==> config.mk <==
export PLATFORM = asap7
export DESIGN_NAME = screen_sequencer
export DESIGN_NICKNAME = d
export VERILOG_FILES = /design/src/rtl/screen_sequencer_pkg.sv /design/src/rtl/screen_sequencer_rr_arbiter.sv /design/src/rtl/screen_sequencer.sv
export SDC_FILE = /design/constraint.sdc
export NUM_CORES = 1
export LEC_CHECK = 0
export BUFFER_PORTS_ARGS = -buffer_cell BUFx2_ASAP7_75t_R
export CORE_ASPECT_RATIO = 0.75
export CORE_UTILIZATION = 49
export CORNER = TC
export DETAILED_ROUTE_END_ITERATION = 7
export HOLD_SLACK_MARGIN = 2.0
export PLACE_DENSITY = 0.82
export SYNTH_ARGS = -nofsm -noshare
export SYNTH_HDL_FRONTEND = slang
export SYNTH_SLANG_ARGS = --single-unit
export TNS_END_PERCENT = 5
==> constraint.sdc <==
# times in ps, capacitances in fF
create_clock -name clk -period 324 [get_ports clk]
set_clock_uncertainty 20 [all_clocks]
set_input_delay 16.2 -clock clk [delete_from_list [all_inputs] [get_ports clk]]
set_output_delay 16.2 -clock clk [all_outputs]
set_load 3 [all_outputs]
==> src/rtl/screen_sequencer_pkg.sv <==
// Shared types and constants for the screen sequencer and its arbiter.
package screen_sequencer_pkg;

  localparam int X_W = 9;
  localparam int Y_W = 8;
  localparam int C_W = 3;

  localparam int SCREEN_W      = 320;
  localparam int SCREEN_H      = 240;
  localparam int SCREEN_PIXELS = SCREEN_W * SCREEN_H;  // 76800

  typedef enum logic [2:0] {
    TITLE_DRAW = 3'd0,
    TITLE_WAIT = 3'd1,
    GAME       = 3'd2,
    END_DRAW   = 3'd3,
    END_WAIT   = 3'd4
  } state_t;

  // True in the states where the full-screen fill engine owns the VGA port.
  function automatic logic is_draw(input state_t s);
    return (s == TITLE_DRAW) || (s == END_DRAW);
  endfunction

endpackage

==> src/rtl/screen_sequencer_rr_arbiter.sv <==
// Round-robin arbiter with burst lock for the gameplay VGA write port.
//
// Handshake: req[i] is a level held by requester i for its whole burst;
// grant is registered, one-hot or zero, and changes on the edge after req
// changes. A pixel from requester i is accepted on every edge where
// grant[i] and req[i] are both 1. Dropping enable clears grant on that edge.
module rr_arbiter #(
  parameter int NUM_REQ = 3
) (
  input  logic               clk,
  input  logic               resetn,
  input  logic [NUM_REQ-1:0] req,
  input  logic               enable,
  output logic [NUM_REQ-1:0] grant
);

  localparam int IW = (NUM_REQ > 1) ? $clog2(NUM_REQ) : 1;

  logic [IW-1:0]      last_holder;
  logic [IW-1:0]      next_holder;
  logic [NUM_REQ-1:0] next_grant;
  int                 cand;

  // Hold the current holder while it still requests; otherwise search
  // from last_holder+1 with wrap, so the last holder has lowest priority.
  always_comb begin
    next_grant  = '0;
    next_holder = last_holder;
    cand        = 0;
    if (enable) begin
      if ((grant & req) != '0) begin
        next_grant = grant;
      end else begin
        for (int k = 1; k <= NUM_REQ; k++) begin
          cand = int'(last_holder) + k;
          if (cand >= NUM_REQ) cand = cand - NUM_REQ;
          if ((next_grant == '0) && req[cand[IW-1:0]]) begin
            next_grant[cand[IW-1:0]] = 1'b1;
            next_holder              = cand[IW-1:0];
          end
        end
      end
    end
  end

  // Grant and last-holder registers; after reset requester 0 wins first.
  always_ff @(posedge clk or negedge resetn) begin
    if (!resetn) begin
      grant       <= '0;
      last_holder <= IW'(NUM_REQ - 1);
    end else begin
      grant       <= next_grant;
      last_holder <= next_holder;
    end
  end

endmodule

==> src/rtl/screen_sequencer.sv <==
// Game screen sequencer: title fill, gameplay sprite arbitration, end fill,
// with a registered VGA write-port mux between fill engine and requesters.
module screen_sequencer
  import screen_sequencer_pkg::*;
#(
  parameter int NUM_REQ = 3
) (
  input  logic                   clk,
  input  logic                   resetn,
  input  logic                   start_key,
  input  logic                   game_over,
  input  logic                   fill_done,
  input  logic [X_W-1:0]         fill_x,
  input  logic [Y_W-1:0]         fill_y,
  input  logic [C_W-1:0]         fill_colour,
  output logic                   fill_plot,
  output logic                   display_title,
  output logic                   display_end,
  input  logic [NUM_REQ-1:0]     req,
  input  logic [X_W*NUM_REQ-1:0] req_x,
  input  logic [Y_W*NUM_REQ-1:0] req_y,
  input  logic [C_W*NUM_REQ-1:0] req_colour,
  output logic [NUM_REQ-1:0]     grant,
  output logic [X_W-1:0]         vga_x,
  output logic [Y_W-1:0]         vga_y,
  output logic [C_W-1:0]         vga_colour,
  output logic                   vga_plot,
  output logic [2:0]             state
);

  state_t         state_q;
  state_t         state_d;
  logic           fill_plot_c;
  logic           title_c;
  logic           end_c;
  logic           arb_enable;
  logic           sel_hit;
  logic [X_W-1:0] sel_x;
  logic [Y_W-1:0] sel_y;
  logic [C_W-1:0] sel_colour;

  assign state = state_q;

  // State register.
  always_ff @(posedge clk or negedge resetn) begin
    if (!resetn) state_q <= TITLE_DRAW;
    else         state_q <= state_d;
  end

  // Next-state and fill-engine control decode.
  always_comb begin
    state_d     = state_q;
    fill_plot_c = 1'b0;
    title_c     = 1'b0;
    end_c       = 1'b0;
    case (state_q)
      TITLE_DRAW: begin
        fill_plot_c = 1'b1;
        title_c     = 1'b1;
        if (fill_done) state_d = TITLE_WAIT;
      end
      TITLE_WAIT: if (start_key) state_d = GAME;
      GAME:       if (game_over) state_d = END_DRAW;
      END_DRAW: begin
        fill_plot_c = 1'b1;
        end_c       = 1'b1;
        if (fill_done) state_d = END_WAIT;
      end
      END_WAIT:   if (start_key) state_d = TITLE_DRAW;
      default:    state_d = TITLE_DRAW;
    endcase
  end

  // Fill controls stay low while reset is held, even though the state is
  // already TITLE_DRAW.
  assign fill_plot     = fill_plot_c & resetn;
  assign display_title = title_c & resetn;
  assign display_end   = end_c & resetn;

  // Leaving GAME on game_over clears grant on the same edge.
  assign arb_enable = (state_q == GAME) && !game_over;

  rr_arbiter #(
    .NUM_REQ(NUM_REQ)
  ) u_arb (
    .clk    (clk),
    .resetn (resetn),
    .req    (req),
    .enable (arb_enable),
    .grant  (grant)
  );

  // Pick the granted requester's pixel slice.
  always_comb begin
    sel_x      = '0;
    sel_y      = '0;
    sel_colour = '0;
    sel_hit    = |(grant & req);
    for (int i = 0; i < NUM_REQ; i++) begin
      if (grant[i]) begin
        sel_x      = req_x[i*X_W +: X_W];
        sel_y      = req_y[i*Y_W +: Y_W];
        sel_colour = req_colour[i*C_W +: C_W];
      end
    end
  end

  // Registered VGA write port. In DRAW states the plot strobe is fill_plot
  // delayed one cycle, suppressed on the exit edge so WAIT never writes.
  always_ff @(posedge clk or negedge resetn) begin
    if (!resetn) begin
      vga_x      <= '0;
      vga_y      <= '0;
      vga_colour <= '0;
      vga_plot   <= 1'b0;
    end else if (is_draw(state_q)) begin
      vga_x      <= fill_x;
      vga_y      <= fill_y;
      vga_colour <= fill_colour;
      vga_plot   <= fill_plot_c & ~fill_done;
    end else if (state_q == GAME) begin
      vga_x      <= sel_x;
      vga_y      <= sel_y;
      vga_colour <= sel_colour;
      vga_plot   <= sel_hit & ~game_over;
    end else begin
      vga_plot   <= 1'b0;
    end
  end

endmodule
==> key figures, run 1 <==
Logic synthesis
  • Seq/Total Area, Yosys: 33.1%
  • Main flop type after synthesis: DFFASRHQNx1
  • Cells after Synth: about 240
  • Leading cell types by total area after synthesis: DFFASRHQNx1, OA21x2, AO221x1
  • Top cells by count, synth: OA21x2, DFFASRHQNx1, INVx1
  • Synth warnings: 1
  • Mapped Area: 33.2 sq um
  • Cell taking the most area after synthesis: DFFASRHQNx1
  • Syn_area_per_cell: 0.141 sq um
  • Async SR Flop Fraction: 100%
  • Count of cell types in the netlist: 29
  • Yosys reg bits: 29
  • Dominant cell by count in the synthesized netlist: OA21x2
  • Post-synth top area share: 33.1%

STA
  • Crit share post-route: a little over nine tenths
  • Min setup slack post-route: roughly 13 ps
  • Worst relative slew slack: 60.3%
  • Setup TNS: 0 ps
  • Fin crit period: roughly 310 ps
  • Fin Hold WS: 4.31 ps
  • Final setup fails: 0
  • Final Hold Fails: 0
  • Max Freq: 3220 MHz
  • Final slew viol count: 0
  • Actual slew at the worst max-slew pin: approximately 130 ps
  • RSZ-0062 raised after global routing: false

Setup path
  • FF-to-FF End: vga_x[7]
  • Worst Path Arrival: about 340 ps
  • CP Class: register to register
  • R2R setup slack: approximately 13 ps
  • CP max-delay cell: DFFASRHQNx1
  • Crit path max fanout: 20
  • CP Launch Type: register
  • Worst reg2reg startpoint: state[1]
  • Worst R2R Path Depth: 5
  • CP Capture Type: register
  • Req. time, crit path: approximately 350 ps
  • Critical path startpoint: state[1]
  • WP depth: 5
  • CP Buf/Inv Count: 1
  • CP cell instances: XNOR2x1 > AND2x2 > AOI22x1 > OA21x2 > BUFx2
  • Worst stage delay on the critical path: around 96 ps
  • Crit path max-delay family: flip-flops
  • CP Capture Point: vga_x[7]

Drt
  • WL per Instance: 1.96 um
  • Drt total wl: ~1000 um
  • Antenna-violating nets left: 0
  • Drt pass-1 iters: 4
  • DRC Markers: 0
  • WL M2: between 300 and 400 um
  • DR iter-0 viols: 96
  • M4 Routed Length: about 130 um
  • Via density: just under 7
  • Routed vias: roughly 3500
  • M3 WL: about 480 um

Die
  • # IOs: roughly 120
  • Initial core utilization: around half
  • Die W: roughly 12 um
  • CORE AREA: 66.3 sq um
  • FP Rows: 26
  • DIE AREA: 105 sq um
  • Die Ht: slightly above 9 um

Power and ir drop
  • Pwr Total: just under 1 mW
  • Power per cell area: 19600 nW/um^2
  • VDD IR max: roughly 8.2 mV
  • P_leak: approximately 39 nW

Clocking
  • Post-cts resize count: 0
  • # H-tree levels: 2
  • Clock tree buffer depth: 2
  • Worst-path clk slew: ~28 ps
  • CTS tree: done
  • Latest clock arrival within the worst-skew pair: approximately 50 ps
  • Clock Sinks: 29
  • Number of buffers created by CTS: 5
  • Clk root buf: BUFx2

Layout
  • Non-filler cells, final: 517
  • Post-layout nets: between 500 and 600
  • Share of layout cells above drive strength 1: around two thirds
  • Antenna diode count: 0
  • Layout area overhead: 50.4%
  • Fin util: between 70% and 80%
  • FILL cells: 331
  • Post-route cell area: around 50 sq um

Global routing
  • Grt ovf: 0
  • Largest net degree at the start of global routing: 30
  • Global-route wire length before repair: 1510 um
  • Number of global-route vias before repair: about 3200
  • Total Routing Usage GR: between 10% and 20%

Min path
  • HP Class: input pin to register

Job
  • Total of max-cap violations: 0

Placed design
  • Final HPWL DP: 666 um
  • Place WS: 39.2 ps
  • Routability congestion estimate from global placement: 0.527
  • IO buf count: roughly 120
  • Dpl cells: about 420
  • Placed Area: 42.7 sq um

Status
  • Outcome: complete, no violations
-- state kept, by name (all words and copies together) (netlist names) --
signal / flops
vga_x: 9
state: 3
vga_y: 8
u_arb.grant: 3
u_arb.last_holder: 2
vga_colour: 3
vga_plot: 1
-- worst min-delay path by stage --
stage	start	to	depth (start not counted)	slack (ps)
5_1_grt	req[0]	u_arb.grant[0]	4	2
6_report	req[0]	u_arb.grant[0]	4	4
3_5_place_dp	fill_done	state[2]	2	27
2_1_floorplan	resetn	u_arb.last_holder[1]	0	-30
3_3_place_gp	fill_done	state[2]	2	26
4_1_cts	req_x[25]	vga_x[7]	4	2
-- repair_timing --
| item | in CTS | in global routing |
|---|---|---|
| hold buffers | 78 | 13 |
| setup buffers | 0 | 0 |
| hold endpoints to repair | 55 | 13 |
| setup endpoints to repair | 0 | 0 |
-- per-layer routing --
layer	up-vias	part of all wire [%]	track usage, %
M7	-	0	0
M6	0	0	0
M5	0	6.1	5.41
M4	70	13	3.88
M3	312	47	20.9
M2	1860	34	24.7
M1	1267	-	-
-- tightest hold or removal path: stages --
cell	delay (ps)
BUFx2	15
BUFx2	23
AO21x1	23
AND3x1	16
-- where the power goes --
group	switching, mW	total (mW)	internal, mW	leakage, nW
clock	0.0365	0.0654	0.0289	0.648
combinational	0.342	0.683	0.341	33.6
sequential	0.0500	0.230	0.180	5.13
total	0.428	0.978	0.550	39.4
-- cells in the final DEF (no fill, tap or decap), types with 2 or more instances in the layout --
cell and instances:
AOI22x1 20, AO21x1 7, INVx3 2, AND3x1 4, AO21x2 3, NAND2x1 6, DFFASRHQNx1 29, AO32x1 2
TIEHIx1 29, NOR2x1 4, AOI21x1 2, OA21x2 46, AND4x1 4, BUFx2 214, BUFx3 7, INVx1 27
NOR2x2 20, AND2x2 5, AO221x1 20, OA211x2 4, INVx2 2
-- cells by family (layout without fill, tap and decap cells) --
family / count (synthesis) / count (layout) / share of synthesized area [%]
AO/OA/AOI/OAI: 106 / 106 / 38.1
XOR/XNOR: 1 / 1 / 0.527
other: 1 / 29 / 0.132
buffers and inverters: 54 / 256 / 12.9
flip-flops: 29 / 29 / 33.1
AND/OR/NAND/NOR: 44 / 44 / 15.3
-- final cells by class --
class | instances | area (sq um) | area share, %
clock buffer | 7 | 0.612 | 1.23
tap | 52 | 1.52 | 3.03
timing repair buffer | 216 | 16.0 | 32.0
tie | 29 | 1.27 | 2.54
multi-input combinational | 151 | 17.9 | 35.9
inverter | 33 | 1.68 | 3.36
sequential | 29 | 11.0 | 22.0
Note: power is estimated with default switching activity, not from simulation.
==> run 2: changes to the inputs <==
--- a/config.mk
+++ b/config.mk
@@ -7,11 +7,11 @@
 export LEC_CHECK = 0
 export BUFFER_PORTS_ARGS = -buffer_cell BUFx2_ASAP7_75t_R
 export CORE_ASPECT_RATIO = 0.75
-export CORE_UTILIZATION = 49
+export CORE_UTILIZATION = 50
 export CORNER = TC
 export DETAILED_ROUTE_END_ITERATION = 7
 export HOLD_SLACK_MARGIN = 2.0
-export PLACE_DENSITY = 0.82
+export PLACE_DENSITY = 0.84
 export SYNTH_ARGS = -nofsm -noshare
 export SYNTH_HDL_FRONTEND = slang
 export SYNTH_SLANG_ARGS = --single-unit
==> constraint.sdc (replaced) <==
# times in ps, capacitances in fF
create_clock -name clk -period 360 [get_ports clk]
set_clock_uncertainty 20 [all_clocks]
set_input_delay 18 -clock clk [delete_from_list [all_inputs] [get_ports clk]]
set_output_delay 18 -clock clk [all_outputs]
set_load 3 [all_outputs]
==> run 2 against run 1 <==
Net effect: hold slack worse by 0.16 ps; die area is 1.6% lower; flip-flop and latch count stayed put; global-route usage is 0.54 points lower; cell count is 3.1% lower; critical path type unchanged; register-to-register slack better by 15 ps; sequential share of layout area is 0.43 points higher.
==> key figures, run 2 (synthesis results as in run 1) <==
Drt
  • Drt total wl: 920 um (-9.0%)
  • Drt pass-1 iters: 3 (-1)
  • WL M2: 314 um (-7.6%)
  • Antenna-violating nets left: 0 (unchanged)
  • DRC Markers: 0 (unchanged)
  • WL per Instance: 1.84 um (-6.1%)
  • Via density: 6.62 (-2.5%)
  • M3 WL: 425 um (-11%)
  • Routed vias: 3317 (-5.5%)
  • M4 Routed Length: 116 um (-12%)
  • DR iter-0 viols: 82 (-15%)

Placed design
  • Place WS: 56.7 ps (+17.6 ps)
  • Final HPWL DP: 622 um (-6.6%)
  • Dpl cells: 414 (-1.2%)
  • IO buf count: 117 (unchanged)
  • Routability congestion estimate from global placement: 0.534 (+1.4%)

Power and ir drop
  • Pwr Total: 0.883 mW (-9.7%)
  • Combinational share of power: 68.0% (-1.8 points)
  • Clock Power Share: 8.4% (+1.7 points)
  • Switching share of power: 43.1% (-0.71 points)
  • VDD IR max: 7.60 mV (-7.2%)
  • P_leak: 38.5 nW (-2.2%)
  • Int Power: 0.502 mW (-8.6%)
  • Share of total power in sequential cells: 23.6% (about the same)
  • P_sw: 0.380 mW (-11%)
  • Power per cell area: 18000 nW/um^2 (-7.9%)

Die
  • FP Rows: 25 (-3.8%)
  • Die Ht: 9.06 um (-0.79%)
  • DIE AREA: 103 sq um (-1.6%)
  • Die W: 11.4 um (-0.83%)
  • Initial core utilization: 52.7% (+2.6 points)
  • CORE AREA: 63.1 sq um (-4.9%)
  • # IOs: 118 (unchanged)

Layout
  • Top Registers: vga_x: 9 flops, vga_y: 8 flops
  • Layout area overhead: 47.5%
  • Antenna diode count: 0 (unchanged)
  • Max FFs per register: 9 (unchanged)
  • Biggest register: vga_x
  • Most frequent cells in the layout: BUFx2, OA21x2, DFFASRHQNx1, TIEHIx1, INVx1
  • Fin util: 77.7% (+2.4 points)
  • Share of layout cells above drive strength 1: 65.2% (-1.0 points)
  • Commonest non-fill, non-tap cell in the layout: BUFx2
  • Non-filler cells, final: 501 (-3.1%)
  • Post-layout nets: 538 (-2.7%)

Clocking
  • Setup Fix Bufs, Post-CTS: 0 (unchanged)
  • Worst-path clk slew: 28 ps (about the same)
  • Clock tree buffer depth: 2 (unchanged)
  • Number of buffers created by CTS: 5 (unchanged)
  • Latest clock arrival within the worst-skew pair: 50 ps (about the same)
  • # H-tree levels: 2 (unchanged)
  • Clock Sinks: 29 (unchanged)
  • Clk root buf: BUFx2
  • CTS tree: done

Global routing
  • Total Routing Usage GR: 10.6% (-0.54 points)
  • Number of global-route vias before repair: 3121 (-2.3%)
  • Largest net degree at the start of global routing: 32 (+6.7%)
  • Global-route wire length before repair: 1420 um (-6.3%)
  • Grt ovf: 0 (unchanged)

Setup path
  • CP Launch Type: register
  • CP Class: register to register
  • Req. time, crit path: 375 ps (+23 ps)
  • Crit path max fanout: 23 (+15%)
  • Worst Path Arrival: 347 ps (+8 ps)
  • CP Capture Type: register

STA
  • Final setup fails: 0 (unchanged)
  • Worst relative slew slack: 55.6% (-4.7 points)
  • Fin crit period: 332 ps (+21.4 ps)
  • Final Hold Fails: 0 (unchanged)
  • Setup TNS: 0 ps (unchanged)
  • Final slew viol count: 0 (unchanged)
  • Crit share post-route: 92.3% (-3.7 points)
  • Actual slew at the worst max-slew pin: 142 ps (+15.0 ps)
  • RSZ-0062 raised after global routing: false
  • Min setup slack post-route: 27.7 ps (+14.6 ps)
  • Max Freq: 3010 MHz (-6.4%)

Status
  • Outcome: complete, no violations

Min path
  • HP Class: input pin to register

Job
  • Total of max-cap violations: 0 (unchanged)
## run 2: worst max-delay path, cell delays in order (launching register included)
cell	delay [ps]
DFFASRHQNx1	103
INVx8	20
AO21x2	36
BUFx6f	43
NOR2x2	19
AOI22x1	16
OA21x2	26
BUFx2	19
## run 2: path summary, 6_finish.rpt
path / startpoint / cells past startpoint / slack (ps) / end
worst max-delay path: state[0] / 7 / 28 / vga_x[8]
worst min-delay path: start_key / 4 / 4 / state[1]
worst max register to register: state[0] / 7 / 28 / vga_x[8]
worst min register to register: u_arb.grant[0] / 2 / 57 / u_arb.grant[0]
max in group asynchronous: resetn / 5 / 243 / u_arb.last_holder[1]
min in group asynchronous: resetn / 5 / 15 / state[1]
## run 2: cell type report
type | count | area, sq um
Multi-Input combinational cell | 151 | 17.9
Timing Repair Buffer | 201 | 14.8
Fill cell | 301 | 14.1
Sequential cell | 29 | 11.0
Inverter | 33 | 1.68
Tap cell | 50 | 1.46
Tie cell | 29 | 1.27
Clock buffer | 8 | 0.846
## run 2: power groups by stage
stage	Sequential (mW)	Clock, mW	Combinational, mW
floorplan	0.196	0	0.484
global placement	0.210	0	0.511
detailed placement	0.211	0	0.516
CTS	0.208	0.0747	0.594
global route	0.211	0.0771	0.624
finish	0.208	0.0742	0.601
## run 2: timing repair
action / in CTS / in global routing
hold buffers: 70 / 9
resized for setup: 0 / 0
hold endpoints to repair: 54 / 10
## run 2: metal layers
layer  part of all wire [%]  GRT usage (%)  up-vias
M7                        0              0        -
M6                        0              0        0
M5                      6.7           4.52        0
M4                       13           2.73       74
M3                       46           20.6      288
M2                       34           23.9     1716
M1                        -              -     1239
## run 2: per-stage QoR
step | hold slack [ps] | area, sq um
4_1_cts | 2.18 | 48.3
5_1_grt | 2.20 | 49.0
3_5_place_dp | 27.8 | 42.4
2_1_floorplan | -28.7 | 34.4
3_3_place_gp | 27.8 | 42.4
6_report | 4.15 | 49.0
==> run 3: changes to the inputs <==
--- a/config.mk
+++ b/config.mk
@@ -7,11 +7,11 @@
 export LEC_CHECK = 0
 export BUFFER_PORTS_ARGS = -buffer_cell BUFx2_ASAP7_75t_R
 export CORE_ASPECT_RATIO = 0.75
-export CORE_UTILIZATION = 50
+export CORE_UTILIZATION = 45
 export CORNER = TC
 export DETAILED_ROUTE_END_ITERATION = 7
 export HOLD_SLACK_MARGIN = 2.0
-export PLACE_DENSITY = 0.84
+export PLACE_DENSITY = 0.77
 export SYNTH_ARGS = -nofsm -noshare
 export SYNTH_HDL_FRONTEND = slang
 export SYNTH_SLANG_ARGS = --single-unit
==> run 3 against run 2 <==
Net effect: critical path depth did not move; worst setup slack got worse by 0.30 ps; first-iteration DRC count rose by 21%; sequential power barely moved; clock-buffer cell count fell by 1; register-to-register slack barely moved; routed wire length fell by 0.43%; total power fell by 1.8%; die area rose by 8.9%; final area fell by 0.71%.
==> key figures, run 3 (synthesis results as in run 1) <==
Layout
  • Commonest non-fill, non-tap cell in the layout: BUFx2
  • Post-layout nets: 534 (-0.74%)
  • Top Registers: vga_x: 9 flops, vga_y: 8 flops
  • Share of layout cells above drive strength 1: 64.8% (-0.39 points)
  • Most frequent cells in the layout: BUFx2, OA21x2, DFFASRHQNx1, TIEHIx1, INVx1
  • Post-route cell area: 48.7 sq um (-0.71%)
  • Antenna diode count: 0 (unchanged)
  • Biggest register: vga_x
  • FILL cells: 387 (+29%)
  • Max FFs per register: 9 (unchanged)
  • Layout area overhead: 46.5%

Drt
  • Routed vias: 3236 (-2.4%)
  • Via density: 6.47 (-2.2%)
  • Drt pass-1 iters: 4 (+1)
  • Drt total wl: 916 um (-0.43%)
  • Antenna-violating nets left: 0 (unchanged)
  • WL per Instance: 1.83 um (-0.24%)
  • DRC Markers: 0 (unchanged)
  • DR iter-0 viols: 99 (+21%)

STA
  • Final slew viol count: 0 (unchanged)
  • Worst relative slew slack: 54.4% (-1.2 points)
  • Fin Hold WS: 5.24 ps (+1.09 ps)
  • RSZ-0062 raised after global routing: false
  • Max Freq: 3010 MHz (about the same)
  • Final setup fails: 0 (unchanged)
  • Final Hold Fails: 0 (unchanged)
  • Crit share post-route: 92.4% (about the same)
  • Fin crit period: 333 ps (+0.301 ps)
  • Setup TNS: 0 ps (unchanged)
  • Actual slew at the worst max-slew pin: 146 ps (+3.94 ps)

Job
  • Total of max-cap violations: 0 (unchanged)

Global routing
  • Largest net degree at the start of global routing: 25 (-22%)
  • Number of global-route vias before repair: 3149 (+0.90%)
  • Grt ovf: 0 (unchanged)
  • Total Routing Usage GR: 10.1% (-0.57 points)
  • Global-route wire length before repair: 1440 um (+2.0%)

Setup path
  • R2R setup slack: 27 ps (about the same)
  • FF-to-FF End: vga_y[7]
  • CP Capture Point: vga_y[7]
  • Worst reg2reg startpoint: state[0]
  • Critical path startpoint: state[0]
  • Worst Path Arrival: 344 ps (-3 ps)
  • Req. time, crit path: 371 ps (-3 ps)
  • Crit path max fanout: 24 (+4.3%)
  • CP Class: register to register
  • CP Capture Type: register
  • Worst R2R Path Depth: 7 (unchanged)
  • CP Launch Type: register

Clocking
  • Number of buffers created by CTS: 5 (unchanged)
  • # H-tree levels: 2 (unchanged)
  • Post-cts resize count: 0 (unchanged)
  • Latest clock arrival within the worst-skew pair: 49 ps (about the same)
  • Setup Fix Bufs, Post-CTS: 0 (unchanged)
  • CTS tree: done
  • Worst-path clk slew: 29 ps (about the same)
  • Clock Sinks: 29 (unchanged)
  • Clock tree buffer depth: 2 (unchanged)
  • Hold-fix buffers, CTS: 67 (-4.3%)
  • Clk root buf: BUFx2

Status
  • Outcome: complete, no violations

Power and ir drop
  • VDD IR max: 7.60 mV (about the same)
  • Pwr Total: 0.867 mW (-1.8%)
  • Power per cell area: 17800 nW/um^2 (-1.1%)
  • P_leak: 38.0 nW (-1.4%)

Placed design
  • Routability congestion estimate from global placement: 0.535 (about the same)
  • Final HPWL DP: 652 um (+4.8%)
  • Placed Area: 42.6 sq um (+0.41%)
  • IO buf count: 117 (unchanged)

Die
  • FP Rows: 27 (+8.0%)
  • DIE AREA: 113 sq um (+8.9%)
  • CORE AREA: 72.0 sq um (+14%)
  • Initial core utilization: 46.1% (-6.6 points)
  • Die W: 11.9 um (+4.5%)
  • Die Ht: 9.44 um (+4.2%)
  • # IOs: 118 (unchanged)

Min path
  • HP Class: input pin to register
==> run 3: cell types whose count changed in the layout (fill, tap and decap cells not counted), sizes merged <==
cell	change
BUF	-5
==> run 3: metrics by stage <==
| step | util (%) | setup slack [ps] | cells |
|---|---|---|---|
| after floorplan | - | 108 | 263 |
| after global placement | 59.1 | 62.9 | 418 |
| after CTS | 66.7 | 36.4 | 492 |
| after global routing | 67.5 | 21.8 | 500 |
| after detailed placement | 59.1 | 58.4 | 418 |
| final | 67.5 | 27.4 | 500 |
==> run 3: report_power, final <==
group	total, mW	switching (mW)	internal, mW	leakage [nW]
sequential	0.209	0.0471	0.162	5.13
clock	0.0573	0.0313	0.0261	0.648
combinational	0.601	0.298	0.302	32.2
total	0.867	0.377	0.490	38.0
==> run 3: critical path, cell delays in order (launching register included) <==
cell         delay (ps)
DFFASRHQNx1         102
INVx8                20
AO21x2               38
BUFx10               40
NOR2x2               17
AOI22x1              16
OA21x2               25
BUFx2                18
==> run 3: cell type report <==
type | count | area [sq um] | area share [%]
Clock buffer | 7 | 0.612 | 1.26
Inverter | 33 | 1.68 | 3.45
Multi-Input combinational cell | 151 | 17.9 | 36.8
Sequential cell | 29 | 11.0 | 22.6
Tap cell | 54 | 1.57 | 3.24
Tie cell | 29 | 1.27 | 2.61
Timing Repair Buffer | 197 | 14.6 | 30.0
==> run 3: layer usage <==
| layer | wire length (um) | track usage [%] | up-vias |
|---|---|---|---|
| M1 | - | - | 1229 |
| M2 | 298 | 23.1 | 1657 |
| M3 | 415 | 19.4 | 283 |
| M6 | 0 | 0 | 0 |
| M7 | 0 | 0 | - |
| M5 | 56 | 2.96 | 0 |
| M4 | 146 | 3.71 | 67 |
==> run 3: how the worst min path moves through the flow <==
| stage | from | to | slack, ps | depth (start not counted) |
|---|---|---|---|---|
| 5_1_grt | req_colour[6] | vga_colour[0] | 3 | 4 |
| 4_1_cts | start_key | state[1] | 3 | 4 |
| 3_3_place_gp | resetn | vga_y[2] | 8 | 1 |
| 6_report | req_colour[6] | vga_colour[0] | 5 | 4 |
| 2_1_floorplan | resetn | u_arb.last_holder[1] | -29 | 0 |
| 3_5_place_dp | resetn | vga_y[2] | 8 | 1 |
